File: src/rtl/bulk_axi_pkg.sv
// bulk_axi_pkg: shared types and constants for the bulk-line to AXI4 bridge.
// Contents: bridge state enum, AXI burst/response encodings, ID width and
// the AxSIZE helper. No ports.
package bulk_axi_pkg;

  typedef enum logic [2:0] {
    S_IDLE,
    S_RD_ADDR,
    S_RD_DATA,
    S_WR_DATA,
    S_WR_RESP
  } state_t;

  localparam logic [1:0] AXI_BURST_INCR = 2'b01;
  localparam logic [1:0] AXI_RESP_OKAY  = 2'b00;
  localparam int         AXI_ID_W       = 4;

  // AxSIZE = log2(bytes per beat); data_w is a power of two >= 8.
  function automatic logic [2:0] axi_size(input int data_w);
    logic [2:0] s;
    s = 3'd0;
    for (int i = 0; i < 8; i++) begin
      if ((8 << i) == data_w) s = 3'(i);
    end
    return s;
  endfunction

endpackage

File: src/rtl/axi_interface_if.sv
// axi_interface_if: AXI4 read and write channels (subset used by the bridge).
// Modports: rd_mst (AR + R, master side), wr_mst (AW + W + B, master side).
interface axi_interface_if
  import bulk_axi_pkg::*;
#(
  parameter int ADDR_W = 32,
  parameter int DATA_W = 64
);
  logic [AXI_ID_W-1:0] arid;
  logic [ADDR_W-1:0]   araddr;
  logic [7:0]          arlen;
  logic [2:0]          arsize;
  logic [1:0]          arburst;
  logic                arlock;
  logic [3:0]          arcache;
  logic [2:0]          arprot;
  logic                arvalid;
  logic                arready;
  logic [DATA_W-1:0]   rdata;
  logic [1:0]          rresp;
  logic                rlast;
  logic                rvalid;
  logic                rready;

  logic [AXI_ID_W-1:0] awid;
  logic [ADDR_W-1:0]   awaddr;
  logic [7:0]          awlen;
  logic [2:0]          awsize;
  logic [1:0]          awburst;
  logic                awlock;
  logic [3:0]          awcache;
  logic [2:0]          awprot;
  logic                awvalid;
  logic                awready;
  logic [DATA_W-1:0]   wdata;
  logic [DATA_W/8-1:0] wstrb;
  logic                wlast;
  logic                wvalid;
  logic                wready;
  logic [1:0]          bresp;
  logic                bvalid;
  logic                bready;

  modport rd_mst (
    output arid, araddr, arlen, arsize, arburst, arlock, arcache, arprot, arvalid, rready,
    input  arready, rdata, rresp, rlast, rvalid
  );

  modport wr_mst (
    output awid, awaddr, awlen, awsize, awburst, awlock, awcache, awprot, awvalid,
           wdata, wstrb, wlast, wvalid, bready,
    input  awready, wready, bresp, bvalid
  );
endinterface

File: src/rtl/bulk_read_interface.sv
// bulk_read_interface: one-line request/response channel from the cache side.
// Signals: req_valid/req_ready handshake, req_write, req_addr, full-line
// req_wdata/req_wstrb, and a resp_valid pulse with full-line resp_rdata.
// Modports: slave (bridge side), master (requester side).
interface bulk_read_interface #(
  parameter int LINE_BEATS = 8,
  parameter int DATA_W     = 64,
  parameter int ADDR_W     = 32
);
  localparam int LINE_W = LINE_BEATS * DATA_W;

  logic                req_valid;
  logic                req_ready;
  logic                req_write;
  logic [ADDR_W-1:0]   req_addr;
  logic [LINE_W-1:0]   req_wdata;
  logic [LINE_W/8-1:0] req_wstrb;
  logic                resp_valid;
  logic [LINE_W-1:0]   resp_rdata;

  modport slave (
    input  req_valid, req_write, req_addr, req_wdata, req_wstrb,
    output req_ready, resp_valid, resp_rdata
  );

  modport master (
    output req_valid, req_write, req_addr, req_wdata, req_wstrb,
    input  req_ready, resp_valid, resp_rdata
  );
endinterface

File: src/rtl/bulk_axi_wr_chan.sv
// bulk_axi_wr_chan: AW/W sequencing for one write burst.
// Ports: clk, rst (sync, active high); start loads a new line; active is high
// in WR_DATA; awready/wready from the slave; awvalid, wvalid, wlast to AXI;
// beat_idx selects the buffered beat; done is high in the cycle both the
// address and the final data beat have been (or are being) accepted.
module bulk_axi_wr_chan #(
  parameter int LINE_BEATS = 8
) (
  input  logic                          clk,
  input  logic                          rst,
  input  logic                          start,
  input  logic                          active,
  input  logic                          awready,
  input  logic                          wready,
  output logic                          awvalid,
  output logic                          wvalid,
  output logic                          wlast,
  output logic [$clog2(LINE_BEATS)-1:0] beat_idx,
  output logic                          done
);
  localparam int BEAT_W = $clog2(LINE_BEATS) + 1;
  localparam logic [BEAT_W-1:0] LAST_BEAT = BEAT_W'(LINE_BEATS - 1);
  localparam logic [BEAT_W-1:0] ALL_BEATS = BEAT_W'(LINE_BEATS);

  logic [BEAT_W-1:0] beat_q;
  logic              aw_done;
  logic              aw_fin;
  logic              w_fin;

  assign awvalid  = active && !aw_done;
  assign wvalid   = active && (beat_q != ALL_BEATS);
  assign wlast    = wvalid && (beat_q == LAST_BEAT);
  assign beat_idx = beat_q[BEAT_W-2:0];

  // Either side may finish first; both may finish in the same cycle.
  assign aw_fin = aw_done || (awvalid && awready);
  assign w_fin  = !wvalid || (wready && wlast);
  assign done   = active && aw_fin && w_fin;

  always_ff @(posedge clk) begin
    if (rst) begin
      beat_q  <= '0;
      aw_done <= 1'b0;
    end else if (start) begin
      beat_q  <= '0;
      aw_done <= 1'b0;
    end else if (active) begin
      if (awvalid && awready) aw_done <= 1'b1;
      if (wvalid && wready)   beat_q  <= beat_q + 1'b1;
    end
  end
endmodule

File: src/rtl/bulk_line_axi_bridge.sv
// bulk_line_axi_bridge: turns one bulk line request into one AXI4 INCR burst.
// Ports: clk, rst (sync, active high); bulk_in (line request/response);
// axi_rd (AR/R master); axi_wr (AW/W/B master); resp_err (qualified by
// resp_valid); busy (not idle).
// Optional build macro BULK_AXI_ERR_LOG_EN adds err_clr (in), err_sticky and
// err_addr (out): a sticky record of the first failing line address.
//
// state     | meaning
// S_IDLE    | ready for a request
// S_RD_ADDR | AR presented, waiting for arready
// S_RD_DATA | collecting R beats into the line buffer
// S_WR_DATA | AW and W beats in flight independently
// S_WR_RESP | waiting for the B response
module bulk_line_axi_bridge
  import bulk_axi_pkg::*;
#(
  parameter int LINE_BEATS = 8,
  parameter int DATA_W     = 64,
  parameter int ADDR_W     = 32,
  parameter int AXI_ID     = 1
) (
  input  logic                  clk,
  input  logic                  rst,
  bulk_read_interface.slave     bulk_in,
  axi_interface_if.rd_mst       axi_rd,
  axi_interface_if.wr_mst       axi_wr,
  output logic                  resp_err,
  output logic                  busy
`ifdef BULK_AXI_ERR_LOG_EN
  ,
  input  logic                  err_clr,
  output logic                  err_sticky,
  output logic [ADDR_W-1:0]     err_addr
`endif
);
  localparam int LINE_W  = LINE_BEATS * DATA_W;
  localparam int BEAT_W  = $clog2(LINE_BEATS) + 1;
  localparam int ALIGN_W = $clog2(LINE_BEATS * DATA_W / 8);
  localparam int STRB_W  = DATA_W / 8;
  localparam logic [BEAT_W-1:0] LAST_BEAT  = BEAT_W'(LINE_BEATS - 1);
  localparam logic [ADDR_W-1:0] ALIGN_MASK = ~((ADDR_W'(1) << ALIGN_W) - ADDR_W'(1));

  state_t                    state_q, state_d;
  logic [ADDR_W-1:0]         line_addr;
  logic [LINE_W-1:0]         line_buf;
  logic [LINE_W/8-1:0]       strb_buf;
  logic [BEAT_W-1:0]         rd_beat;
  logic [BEAT_W-2:0]         rd_idx;
  logic                      rd_err;
  logic                      resp_valid_q, resp_err_q;
  logic                      accept, r_hs, r_last, r_beat_err;
  logic                      wr_start, wr_active, wr_done;
  logic [$clog2(LINE_BEATS)-1:0] wr_idx;

  assign accept     = (state_q == S_IDLE) && bulk_in.req_valid;
  assign r_hs       = (state_q == S_RD_DATA) && axi_rd.rvalid;
  assign r_last     = (rd_beat == LAST_BEAT);
  assign rd_idx     = rd_beat[BEAT_W-2:0];
  // rlast must coincide exactly with the final counted beat.
  assign r_beat_err = (axi_rd.rresp != AXI_RESP_OKAY) || (axi_rd.rlast != r_last);
  assign wr_start   = accept && bulk_in.req_write;
  assign wr_active  = (state_q == S_WR_DATA);

  always_ff @(posedge clk) begin
    if (rst) state_q <= S_IDLE;
    else     state_q <= state_d;
  end

  always_comb begin
    state_d            = state_q;
    bulk_in.req_ready  = 1'b0;
    axi_rd.arvalid     = 1'b0;
    busy               = 1'b1;
    unique case (state_q)
      S_IDLE: begin
        bulk_in.req_ready = 1'b1;
        busy              = 1'b0;
        if (bulk_in.req_valid) state_d = bulk_in.req_write ? S_WR_DATA : S_RD_ADDR;
      end
      S_RD_ADDR: begin
        axi_rd.arvalid = 1'b1;
        if (axi_rd.arready) state_d = S_RD_DATA;
      end
      S_RD_DATA: if (r_hs && r_last) state_d = S_IDLE;
      S_WR_DATA: if (wr_done)        state_d = S_WR_RESP;
      S_WR_RESP: if (axi_wr.bvalid)  state_d = S_IDLE;
      default:   state_d = S_IDLE;
    endcase
  end

  always_ff @(posedge clk) begin
    if (rst) begin
      line_addr    <= '0;
      line_buf     <= '0;
      strb_buf     <= '0;
      rd_beat      <= '0;
      rd_err       <= 1'b0;
      resp_valid_q <= 1'b0;
      resp_err_q   <= 1'b0;
    end else begin
      resp_valid_q <= 1'b0;
      if (accept) begin
        line_addr <= bulk_in.req_addr & ALIGN_MASK;
        if (bulk_in.req_write) begin
          line_buf <= bulk_in.req_wdata;
          strb_buf <= bulk_in.req_wstrb;
        end
      end
      if ((state_q == S_RD_ADDR) && axi_rd.arready) begin
        rd_beat <= '0;
        rd_err  <= 1'b0;
      end
      if (r_hs) begin
        line_buf[int'(rd_idx)*DATA_W +: DATA_W] <= axi_rd.rdata;
        rd_beat <= rd_beat + 1'b1;
        rd_err  <= rd_err | r_beat_err;
        if (r_last) begin
          resp_valid_q <= 1'b1;
          resp_err_q   <= rd_err | r_beat_err;
        end
      end
      if ((state_q == S_WR_RESP) && axi_wr.bvalid) begin
        resp_valid_q <= 1'b1;
        resp_err_q   <= (axi_wr.bresp != AXI_RESP_OKAY);
      end
    end
  end

  assign bulk_in.resp_valid = resp_valid_q;
  assign bulk_in.resp_rdata = line_buf;
  assign resp_err           = resp_valid_q & resp_err_q;

  assign axi_rd.arid    = AXI_ID_W'(AXI_ID);
  assign axi_rd.araddr  = line_addr;
  assign axi_rd.arlen   = 8'(LINE_BEATS - 1);
  assign axi_rd.arsize  = axi_size(DATA_W);
  assign axi_rd.arburst = AXI_BURST_INCR;
  assign axi_rd.arlock  = 1'b0;
  assign axi_rd.arcache = 4'd0;
  assign axi_rd.arprot  = 3'd0;
  assign axi_rd.rready  = 1'b1;

  bulk_axi_wr_chan #(.LINE_BEATS(LINE_BEATS)) u_wr_chan (
    .clk      (clk),
    .rst      (rst),
    .start    (wr_start),
    .active   (wr_active),
    .awready  (axi_wr.awready),
    .wready   (axi_wr.wready),
    .awvalid  (axi_wr.awvalid),
    .wvalid   (axi_wr.wvalid),
    .wlast    (axi_wr.wlast),
    .beat_idx (wr_idx),
    .done     (wr_done)
  );

  assign axi_wr.awid    = AXI_ID_W'(AXI_ID);
  assign axi_wr.awaddr  = line_addr;
  assign axi_wr.awlen   = 8'(LINE_BEATS - 1);
  assign axi_wr.awsize  = axi_size(DATA_W);
  assign axi_wr.awburst = AXI_BURST_INCR;
  assign axi_wr.awlock  = 1'b0;
  assign axi_wr.awcache = 4'd0;
  assign axi_wr.awprot  = 3'd0;
  assign axi_wr.wdata   = line_buf[int'(wr_idx)*DATA_W +: DATA_W];
  assign axi_wr.wstrb   = strb_buf[int'(wr_idx)*STRB_W +: STRB_W];
  assign axi_wr.bready  = 1'b1;

`ifdef BULK_AXI_ERR_LOG_EN
  // line_addr still holds the finished line during its response pulse.
  always_ff @(posedge clk) begin
    if (rst) begin
      err_sticky <= 1'b0;
      err_addr   <= '0;
    end else if (resp_err && (!err_sticky || err_clr)) begin
      err_sticky <= 1'b1;
      err_addr   <= line_addr;
    end else if (err_clr) begin
      err_sticky <= 1'b0;
    end
  end
`endif
endmodule

File: src/flat_wrapper.sv
// flat-port wrapper written by rule: the top's interface ports become plain ports
module bulk_line_axi_bridge_flat import bulk_axi_pkg::*;
#(
  parameter int LINE_BEATS = 8,
  parameter int DATA_W     = 64,
  parameter int ADDR_W     = 32,
  parameter int AXI_ID     = 1
)
  (clk, rst, resp_err, busy, bulk_in_req_valid, bulk_in_req_write, bulk_in_req_addr, bulk_in_req_wdata, bulk_in_req_wstrb, bulk_in_req_ready, bulk_in_resp_valid, bulk_in_resp_rdata, axi_rd_arid, axi_rd_araddr, axi_rd_arlen, axi_rd_arsize, axi_rd_arburst, axi_rd_arlock, axi_rd_arcache, axi_rd_arprot, axi_rd_arvalid, axi_rd_rready, axi_rd_arready, axi_rd_rdata, axi_rd_rresp, axi_rd_rlast, axi_rd_rvalid, axi_wr_awid, axi_wr_awaddr, axi_wr_awlen, axi_wr_awsize, axi_wr_awburst, axi_wr_awlock, axi_wr_awcache, axi_wr_awprot, axi_wr_awvalid, axi_wr_wdata, axi_wr_wstrb, axi_wr_wlast, axi_wr_wvalid, axi_wr_bready, axi_wr_awready, axi_wr_wready, axi_wr_bresp, axi_wr_bvalid);
  bulk_read_interface #(.LINE_BEATS(LINE_BEATS), .DATA_W(DATA_W), .ADDR_W(ADDR_W)) bulk_in_i ();
  axi_interface_if #(.ADDR_W(ADDR_W), .DATA_W(DATA_W)) axi_rd_i ();
  axi_interface_if #(.ADDR_W(ADDR_W), .DATA_W(DATA_W)) axi_wr_i ();
  input  logic clk;
  input  logic rst;
  output logic resp_err;
  output logic busy;
  input wire logic [$bits(bulk_in_i.req_valid)-1:0] bulk_in_req_valid;
  input wire logic [$bits(bulk_in_i.req_write)-1:0] bulk_in_req_write;
  input wire logic [$bits(bulk_in_i.req_addr)-1:0] bulk_in_req_addr;
  input wire logic [$bits(bulk_in_i.req_wdata)-1:0] bulk_in_req_wdata;
  input wire logic [$bits(bulk_in_i.req_wstrb)-1:0] bulk_in_req_wstrb;
  output wire logic [$bits(bulk_in_i.req_ready)-1:0] bulk_in_req_ready;
  output wire logic [$bits(bulk_in_i.resp_valid)-1:0] bulk_in_resp_valid;
  output wire logic [$bits(bulk_in_i.resp_rdata)-1:0] bulk_in_resp_rdata;
  output wire logic [$bits(axi_rd_i.arid)-1:0] axi_rd_arid;
  output wire logic [$bits(axi_rd_i.araddr)-1:0] axi_rd_araddr;
  output wire logic [$bits(axi_rd_i.arlen)-1:0] axi_rd_arlen;
  output wire logic [$bits(axi_rd_i.arsize)-1:0] axi_rd_arsize;
  output wire logic [$bits(axi_rd_i.arburst)-1:0] axi_rd_arburst;
  output wire logic [$bits(axi_rd_i.arlock)-1:0] axi_rd_arlock;
  output wire logic [$bits(axi_rd_i.arcache)-1:0] axi_rd_arcache;
  output wire logic [$bits(axi_rd_i.arprot)-1:0] axi_rd_arprot;
  output wire logic [$bits(axi_rd_i.arvalid)-1:0] axi_rd_arvalid;
  output wire logic [$bits(axi_rd_i.rready)-1:0] axi_rd_rready;
  input wire logic [$bits(axi_rd_i.arready)-1:0] axi_rd_arready;
  input wire logic [$bits(axi_rd_i.rdata)-1:0] axi_rd_rdata;
  input wire logic [$bits(axi_rd_i.rresp)-1:0] axi_rd_rresp;
  input wire logic [$bits(axi_rd_i.rlast)-1:0] axi_rd_rlast;
  input wire logic [$bits(axi_rd_i.rvalid)-1:0] axi_rd_rvalid;
  output wire logic [$bits(axi_wr_i.awid)-1:0] axi_wr_awid;
  output wire logic [$bits(axi_wr_i.awaddr)-1:0] axi_wr_awaddr;
  output wire logic [$bits(axi_wr_i.awlen)-1:0] axi_wr_awlen;
  output wire logic [$bits(axi_wr_i.awsize)-1:0] axi_wr_awsize;
  output wire logic [$bits(axi_wr_i.awburst)-1:0] axi_wr_awburst;
  output wire logic [$bits(axi_wr_i.awlock)-1:0] axi_wr_awlock;
  output wire logic [$bits(axi_wr_i.awcache)-1:0] axi_wr_awcache;
  output wire logic [$bits(axi_wr_i.awprot)-1:0] axi_wr_awprot;
  output wire logic [$bits(axi_wr_i.awvalid)-1:0] axi_wr_awvalid;
  output wire logic [$bits(axi_wr_i.wdata)-1:0] axi_wr_wdata;
  output wire logic [$bits(axi_wr_i.wstrb)-1:0] axi_wr_wstrb;
  output wire logic [$bits(axi_wr_i.wlast)-1:0] axi_wr_wlast;
  output wire logic [$bits(axi_wr_i.wvalid)-1:0] axi_wr_wvalid;
  output wire logic [$bits(axi_wr_i.bready)-1:0] axi_wr_bready;
  input wire logic [$bits(axi_wr_i.awready)-1:0] axi_wr_awready;
  input wire logic [$bits(axi_wr_i.wready)-1:0] axi_wr_wready;
  input wire logic [$bits(axi_wr_i.bresp)-1:0] axi_wr_bresp;
  input wire logic [$bits(axi_wr_i.bvalid)-1:0] axi_wr_bvalid;
  assign bulk_in_i.req_valid = bulk_in_req_valid;
  assign bulk_in_i.req_write = bulk_in_req_write;
  assign bulk_in_i.req_addr = bulk_in_req_addr;
  assign bulk_in_i.req_wdata = bulk_in_req_wdata;
  assign bulk_in_i.req_wstrb = bulk_in_req_wstrb;
  assign bulk_in_req_ready = bulk_in_i.req_ready;
  assign bulk_in_resp_valid = bulk_in_i.resp_valid;
  assign bulk_in_resp_rdata = bulk_in_i.resp_rdata;
  assign axi_rd_arid = axi_rd_i.arid;
  assign axi_rd_araddr = axi_rd_i.araddr;
  assign axi_rd_arlen = axi_rd_i.arlen;
  assign axi_rd_arsize = axi_rd_i.arsize;
  assign axi_rd_arburst = axi_rd_i.arburst;
  assign axi_rd_arlock = axi_rd_i.arlock;
  assign axi_rd_arcache = axi_rd_i.arcache;
  assign axi_rd_arprot = axi_rd_i.arprot;
  assign axi_rd_arvalid = axi_rd_i.arvalid;
  assign axi_rd_rready = axi_rd_i.rready;
  assign axi_rd_i.arready = axi_rd_arready;
  assign axi_rd_i.rdata = axi_rd_rdata;
  assign axi_rd_i.rresp = axi_rd_rresp;
  assign axi_rd_i.rlast = axi_rd_rlast;
  assign axi_rd_i.rvalid = axi_rd_rvalid;
  assign axi_wr_awid = axi_wr_i.awid;
  assign axi_wr_awaddr = axi_wr_i.awaddr;
  assign axi_wr_awlen = axi_wr_i.awlen;
  assign axi_wr_awsize = axi_wr_i.awsize;
  assign axi_wr_awburst = axi_wr_i.awburst;
  assign axi_wr_awlock = axi_wr_i.awlock;
  assign axi_wr_awcache = axi_wr_i.awcache;
  assign axi_wr_awprot = axi_wr_i.awprot;
  assign axi_wr_awvalid = axi_wr_i.awvalid;
  assign axi_wr_wdata = axi_wr_i.wdata;
  assign axi_wr_wstrb = axi_wr_i.wstrb;
  assign axi_wr_wlast = axi_wr_i.wlast;
  assign axi_wr_wvalid = axi_wr_i.wvalid;
  assign axi_wr_bready = axi_wr_i.bready;
  assign axi_wr_i.awready = axi_wr_awready;
  assign axi_wr_i.wready = axi_wr_wready;
  assign axi_wr_i.bresp = axi_wr_bresp;
  assign axi_wr_i.bvalid = axi_wr_bvalid;
  bulk_line_axi_bridge #(.LINE_BEATS(LINE_BEATS), .DATA_W(DATA_W), .ADDR_W(ADDR_W), .AXI_ID(AXI_ID)) u_core (.clk(clk), .rst(rst), .bulk_in(bulk_in_i), .axi_rd(axi_rd_i), .axi_wr(axi_wr_i), .resp_err(resp_err), .busy(busy));
endmodule
File: config.mk
export PLATFORM = asap7
export DESIGN_NAME = bulk_line_axi_bridge_flat
export DESIGN_NICKNAME = d
export VERILOG_FILES = /design/src/rtl/bulk_axi_pkg.sv /design/src/rtl/axi_interface_if.sv /design/src/rtl/bulk_read_interface.sv /design/src/rtl/bulk_axi_wr_chan.sv /design/src/rtl/bulk_line_axi_bridge.sv /design/src/flat_wrapper.sv
export SDC_FILE = /design/constraint.sdc
export NUM_CORES = 2
export LEC_CHECK = 0
export ABC_CLOCK_PERIOD_IN_PS = 459
export BUFFER_PORTS_ARGS = -buffer_cell BUFx2_ASAP7_75t_R
export CORE_AREA = 2 2 45.2 45.4
export CORNER = TC
export DETAILED_ROUTE_END_ITERATION = 10
export DIE_AREA = 0 0 47.2 47.4
export GPL_ROUTABILITY_DRIVEN = 0
export PLACE_DENSITY = 0.52
export SKIP_LAST_GASP = 1
export SYNTH_ARGS = -nofsm -noshare
export SYNTH_HDL_FRONTEND = slang
export SYNTH_SLANG_ARGS = --single-unit
File: constraint.sdc
# times in ps, capacitances in fF
create_clock -name clk -period 459 [get_ports clk]
set_input_delay 0 -clock clk [delete_from_list [all_inputs] [get_ports clk]]
set_output_delay 0 -clock clk [all_outputs]
set_load 5 [all_outputs]
==> impl_metrics.py <==
metrics = {
    "outcome": {
        "run_status": "complete, but fails checks",
        "violations": "max-slew violations",
    },
    "routing": {
        "antenna_left": 0,
        "drc": 0,
        "drt_iter0_drc": 1267,
        "vias": 63470,
        "wl_um": 29540,
        "wl_per_cell_um": 3.564,
        "drtPass1Iterations": 5,
        "vias_per_cell": 7.656,
    },
    "clock_network": {
        "cts_htree_levels": 2,
        "clockBufferDepth": 3,
        "cts_made_buffers": 39,
        "cts_sinks": 617,
        "cts_tree": "done",
        "clkSlewWorstSetupHoldPaths_ps": 16,
        "clockRootBuffer": "BUFx16f",
        "clock_latency_ps": 91,
    },
    "worst_setup_path": {
        "cp_max_fo": 37,
        "worstPathRequired_ps": 540,
        "crit_arrival_ps": 533,
        "startpoint_type": "flop",
        "path_cells": "NAND2x1 > OR4x1 > NOR2x2 > BUFx10 > AOI211x1 > BUFx2",
        "worstSetupEndpointType": "flop",
        "worst-setup-path-type": "reg2reg",
        "crit_family": "simple AND/OR/NAND/NOR gates",
        "cpPeakStageDelay_ps": 89,
        "r2r_setup_slack_ps": 7,
        "critPathBufInv": 2,
        "slowest_stage": "DFFHQNx1",
    },
    "sta": {
        "post-route-min-period_ps": 452.4,
        "setup_tns_ps": 0,
        "setup_violations": 0,
        "rsz0062_at_grt": "yes",
        "tightest_slew_ps": 361.3,
        "hold_viol": 0,
        "clock.fmax_mhz": 2210,
        "worst_slack_ps": 6.601,
        "finClkSkew_ps": 10.52,
        "maxSlewViolCount": 41,
        "min_period_over_period_pct": 98.56,
        "relSlewSlack_pct": -12.92,
    },
    "min_path": {
        "hold_path.class": "in2reg",
    },
    "placed_design": {
        "io_buffers": 1323,
        "place_inst": 5937,
        "post-place-ws_ps": 47.03,
        "placed_area_um2": 630.7,
        "hpwl_um": 20870,
    },
    "finish": {
        "design_area_um2": 821.2,
        "seq_area_um2": 180.0,
        "syn2layout_area_growth_pct": 50.94,
        "multiInputGateArea_um2": 295.1,
        "fin_nets": 8546,
        "finish.utilization_pct": 44.06,
        "finalNonFillerCells": 8290,
        "antenna_cells": 0,
        "nFillCells": 9551,
        "final_layout_size_suffix_gt1_share_pct": 64.58,
    },
    "global_routing": {
        "gr-total-overflow": 0,
        "grtUsageTotal_pct": 14.34,
        "grt_pass1_vias": 49980,
        "grt_max_degree": 93,
        "grt_pass1_wl_um": 37710,
    },
    "power_and_ir_drop": {
        "leakagePower_nw": 858.8,
        "powerDensity_nw_per_um2": 6634,
        "ir_worst_vdd_mv": 5.187,
    },
    "synth": {
        "netlist_area_um2": 544.1,
        "netlist_instances": 4545,
        "synthXorXnorAreaFrac_pct": 0.05896,
        "synth_compound_area_share_pct": 34.45,
        "ys_ff_latch": 617,
        "synthSimpleGateAreaFrac_pct": 19.69,
        "synth_comb_area_leader": "compound AO/OA/AOI/OAI gates",
        "synth_cell_type_count": 41,
        "synth_ff_type": "DFFHQNx1",
        "avgSynthCellArea_um2": 0.1197,
        "seq_area_frac_synth_pct": 33.07,
        "synth_warnings": 1,
        "synth_adder_area_share_pct": 0,
        "synthArstFlopShare_pct": 0,
    },
    "floorplan": {
        "io_pins": 1394,
        "die_w_um": 47.20,
        "core_um2": 1864,
        "chipHeight_um": 47.40,
        "placementRows": 160,
        "die_area_um2": 2237,
        "start_util_pct": 29.19,
    },
    "job": {
        "maxCapViolations": 0,
    },
}
==> per-layer routing <==
layer | wire length (um) | GRT usage [%]
M2 | 9887 | 30.94
M3 | 13660 | 27.79
M4 | 4505 | 6.953
M5 | 1478 | 4.624
M6 | 6 | 0
M7 | 0 | 0
==> worst min-delay path: cells and delay by family <==
kind	cells	cell delay [ps]
buffers and inverters	5	87
AOI/OAI and AO/OA	2	18
==> stage by stage <==
| step | power (mW) | hold WS [ps] |
|---|---|---|
| finish | 5.448 | 2.813 |
| global route | 5.549 | -0.3125 |
| detailed placement | 3.414 | 27.39 |
| CTS | 5.249 | -73.27 |
| global placement | 3.415 | 27.11 |
| floorplan | 2.984 | 7.366 |
==> layout make-up <==
type	instances	area share [%]
repair buffers	3739	34.40
clock inverters	8	0.08345
clock buffers	62	2.526
inverters	629	3.372
well taps	401	1.424
multi-input cells	2770	35.93
tie cells	64	0.3409
flip-flops and latches	617	21.92
==> logic make-up (layout without fill, tap and decap cells) <==
family                    Yosys count  in the layout
other                               2             64
DFF                               617            617
AOI/OAI and AO/OA                1559           1559
xor gates and xnor gates            2              2
buffers and inverters            1156           4438
and+or+nand+nor                  1209           1209
==> registers in the layout (all words and copies together), names as in the netlist <==
| name | flops |
|---|---|
| u_core.state_q | 3 |
| u_core.rd_beat | 4 |
| u_core.bulk_in.resp_valid | 1 |
| u_core.u_wr_chan.aw_done | 1 |
| u_core.axi_rd.araddr | 26 |
| u_core.rd_err | 1 |
| u_core.u_wr_chan.beat_q | 4 |
| u_core.resp_err_q | 1 |
| u_core.strb_buf | 64 |
| u_core.bulk_in.resp_rdata | 512 |
==> what timing repair did <==
item                                   4_1_cts  5_1_grt
setup endpoints to repair                   50       77
hold buffers                              1205     1057
gates cloned                                 1        2
gates resized for setup                     13       25
setup buffers                                6       11
endpoints found under the hold margin      617      572
pin swaps                                   12       15
==> final timing paths <==
| kind | startpoint | endpoint | cells after the start |
|---|---|---|---|
| max | u_core.state_q[0]$_SDFFE_PP0P_ | u_core.bulk_in.resp_rdata[35]$_SDFF_PP0_ | 6 |
| min | bulk_in_req_wdata[488] | u_core.bulk_in.resp_rdata[488]$_SDFF_PP0_ | 7 |
| max reg2reg | u_core.state_q[0]$_SDFFE_PP0P_ | u_core.bulk_in.resp_rdata[35]$_SDFF_PP0_ | 6 |
| min reg2reg | u_core.bulk_in.resp_rdata[212]$_SDFF_PP0_ | u_core.bulk_in.resp_rdata[212]$_SDFF_PP0_ | 2 |
==> cells in the final DEF, fill, tap and decap left out, types with 3 or more instances in the layout <==
cell type and n:
BUFx12f 3, AOI211x1 185, BUFx4f 7, BUFx8 4, AND2x2 379, OR4x1 24, OA21x2 84, AO222x2 18
OAI21x1 3, NOR2x2 3, BUFx16f 8, TIEHIx1 16, AOI221x1 12, AOI22x1 118, DFFHQNx3 3, BUFx3 75
AND3x1 31, INVx3 6, BUFx10 16, INVx1 624, BUFx6f 60, AOI21x1 65, AO22x1 6, NAND2x1 285
OA211x2 596, BUFx24 42, OR2x2 123, AO21x1 402, OA22x2 66, DFFHQNx1 614, AND4x1 3, NOR2x1 28
OR3x1 317, BUFx2 3586, OR5x1 7, TIELOx1 48
==> power by group <==
| group | total, mW | internal, mW | switching, mW |
|---|---|---|---|
| clock | 1.66 | 1.01 | 0.653 |
| sequential | 1.89 | 1.80 | 0.0902 |
| combinational | 1.90 | 0.915 | 0.982 |
| total | 5.45 | 3.72 | 1.73 |
==> synthesized netlist by cell type (2+ instances only) <==
library cell | instances | share of area [%]
AND3x1 | 31 | 0.50
OA22x2 | 66 | 1.8
BUFx3 | 57 | 0.92
NOR2x2 | 2 | 0.054
INVx1 | 627 | 5.0
AND2x2 | 379 | 6.1
AOI221x1 | 12 | 0.45
OAI21x1 | 3 | 0.064
OR3x1 | 317 | 5.1
AND4x1 | 3 | 0.056
OR4x1 | 24 | 0.45
NOR2x1 | 29 | 0.47
AOI21x1 | 65 | 1.4
BUFx6f | 21 | 0.56
AOI211x1 | 185 | 5.9
AOI22x1 | 118 | 3.2
OA211x2 | 596 | 13
AO222x2 | 18 | 0.58
AND5x1 | 2 | 0.043
OR2x2 | 124 | 2.0
BUFx4f | 15 | 0.32
OA21x2 | 84 | 1.6
XNOR2x2 | 2 | 0.059
OR5x1 | 7 | 0.15
INVx2 | 2 | 0.021
AO22x1 | 6 | 0.14
BUFx2 | 433 | 5.8
DFFHQNx1 | 617 | 33
OAI22x1 | 2 | 0.054
NAND2x1 | 286 | 4.6
AO21x1 | 402 | 6.5
Power figures use the tool's default switching activity.
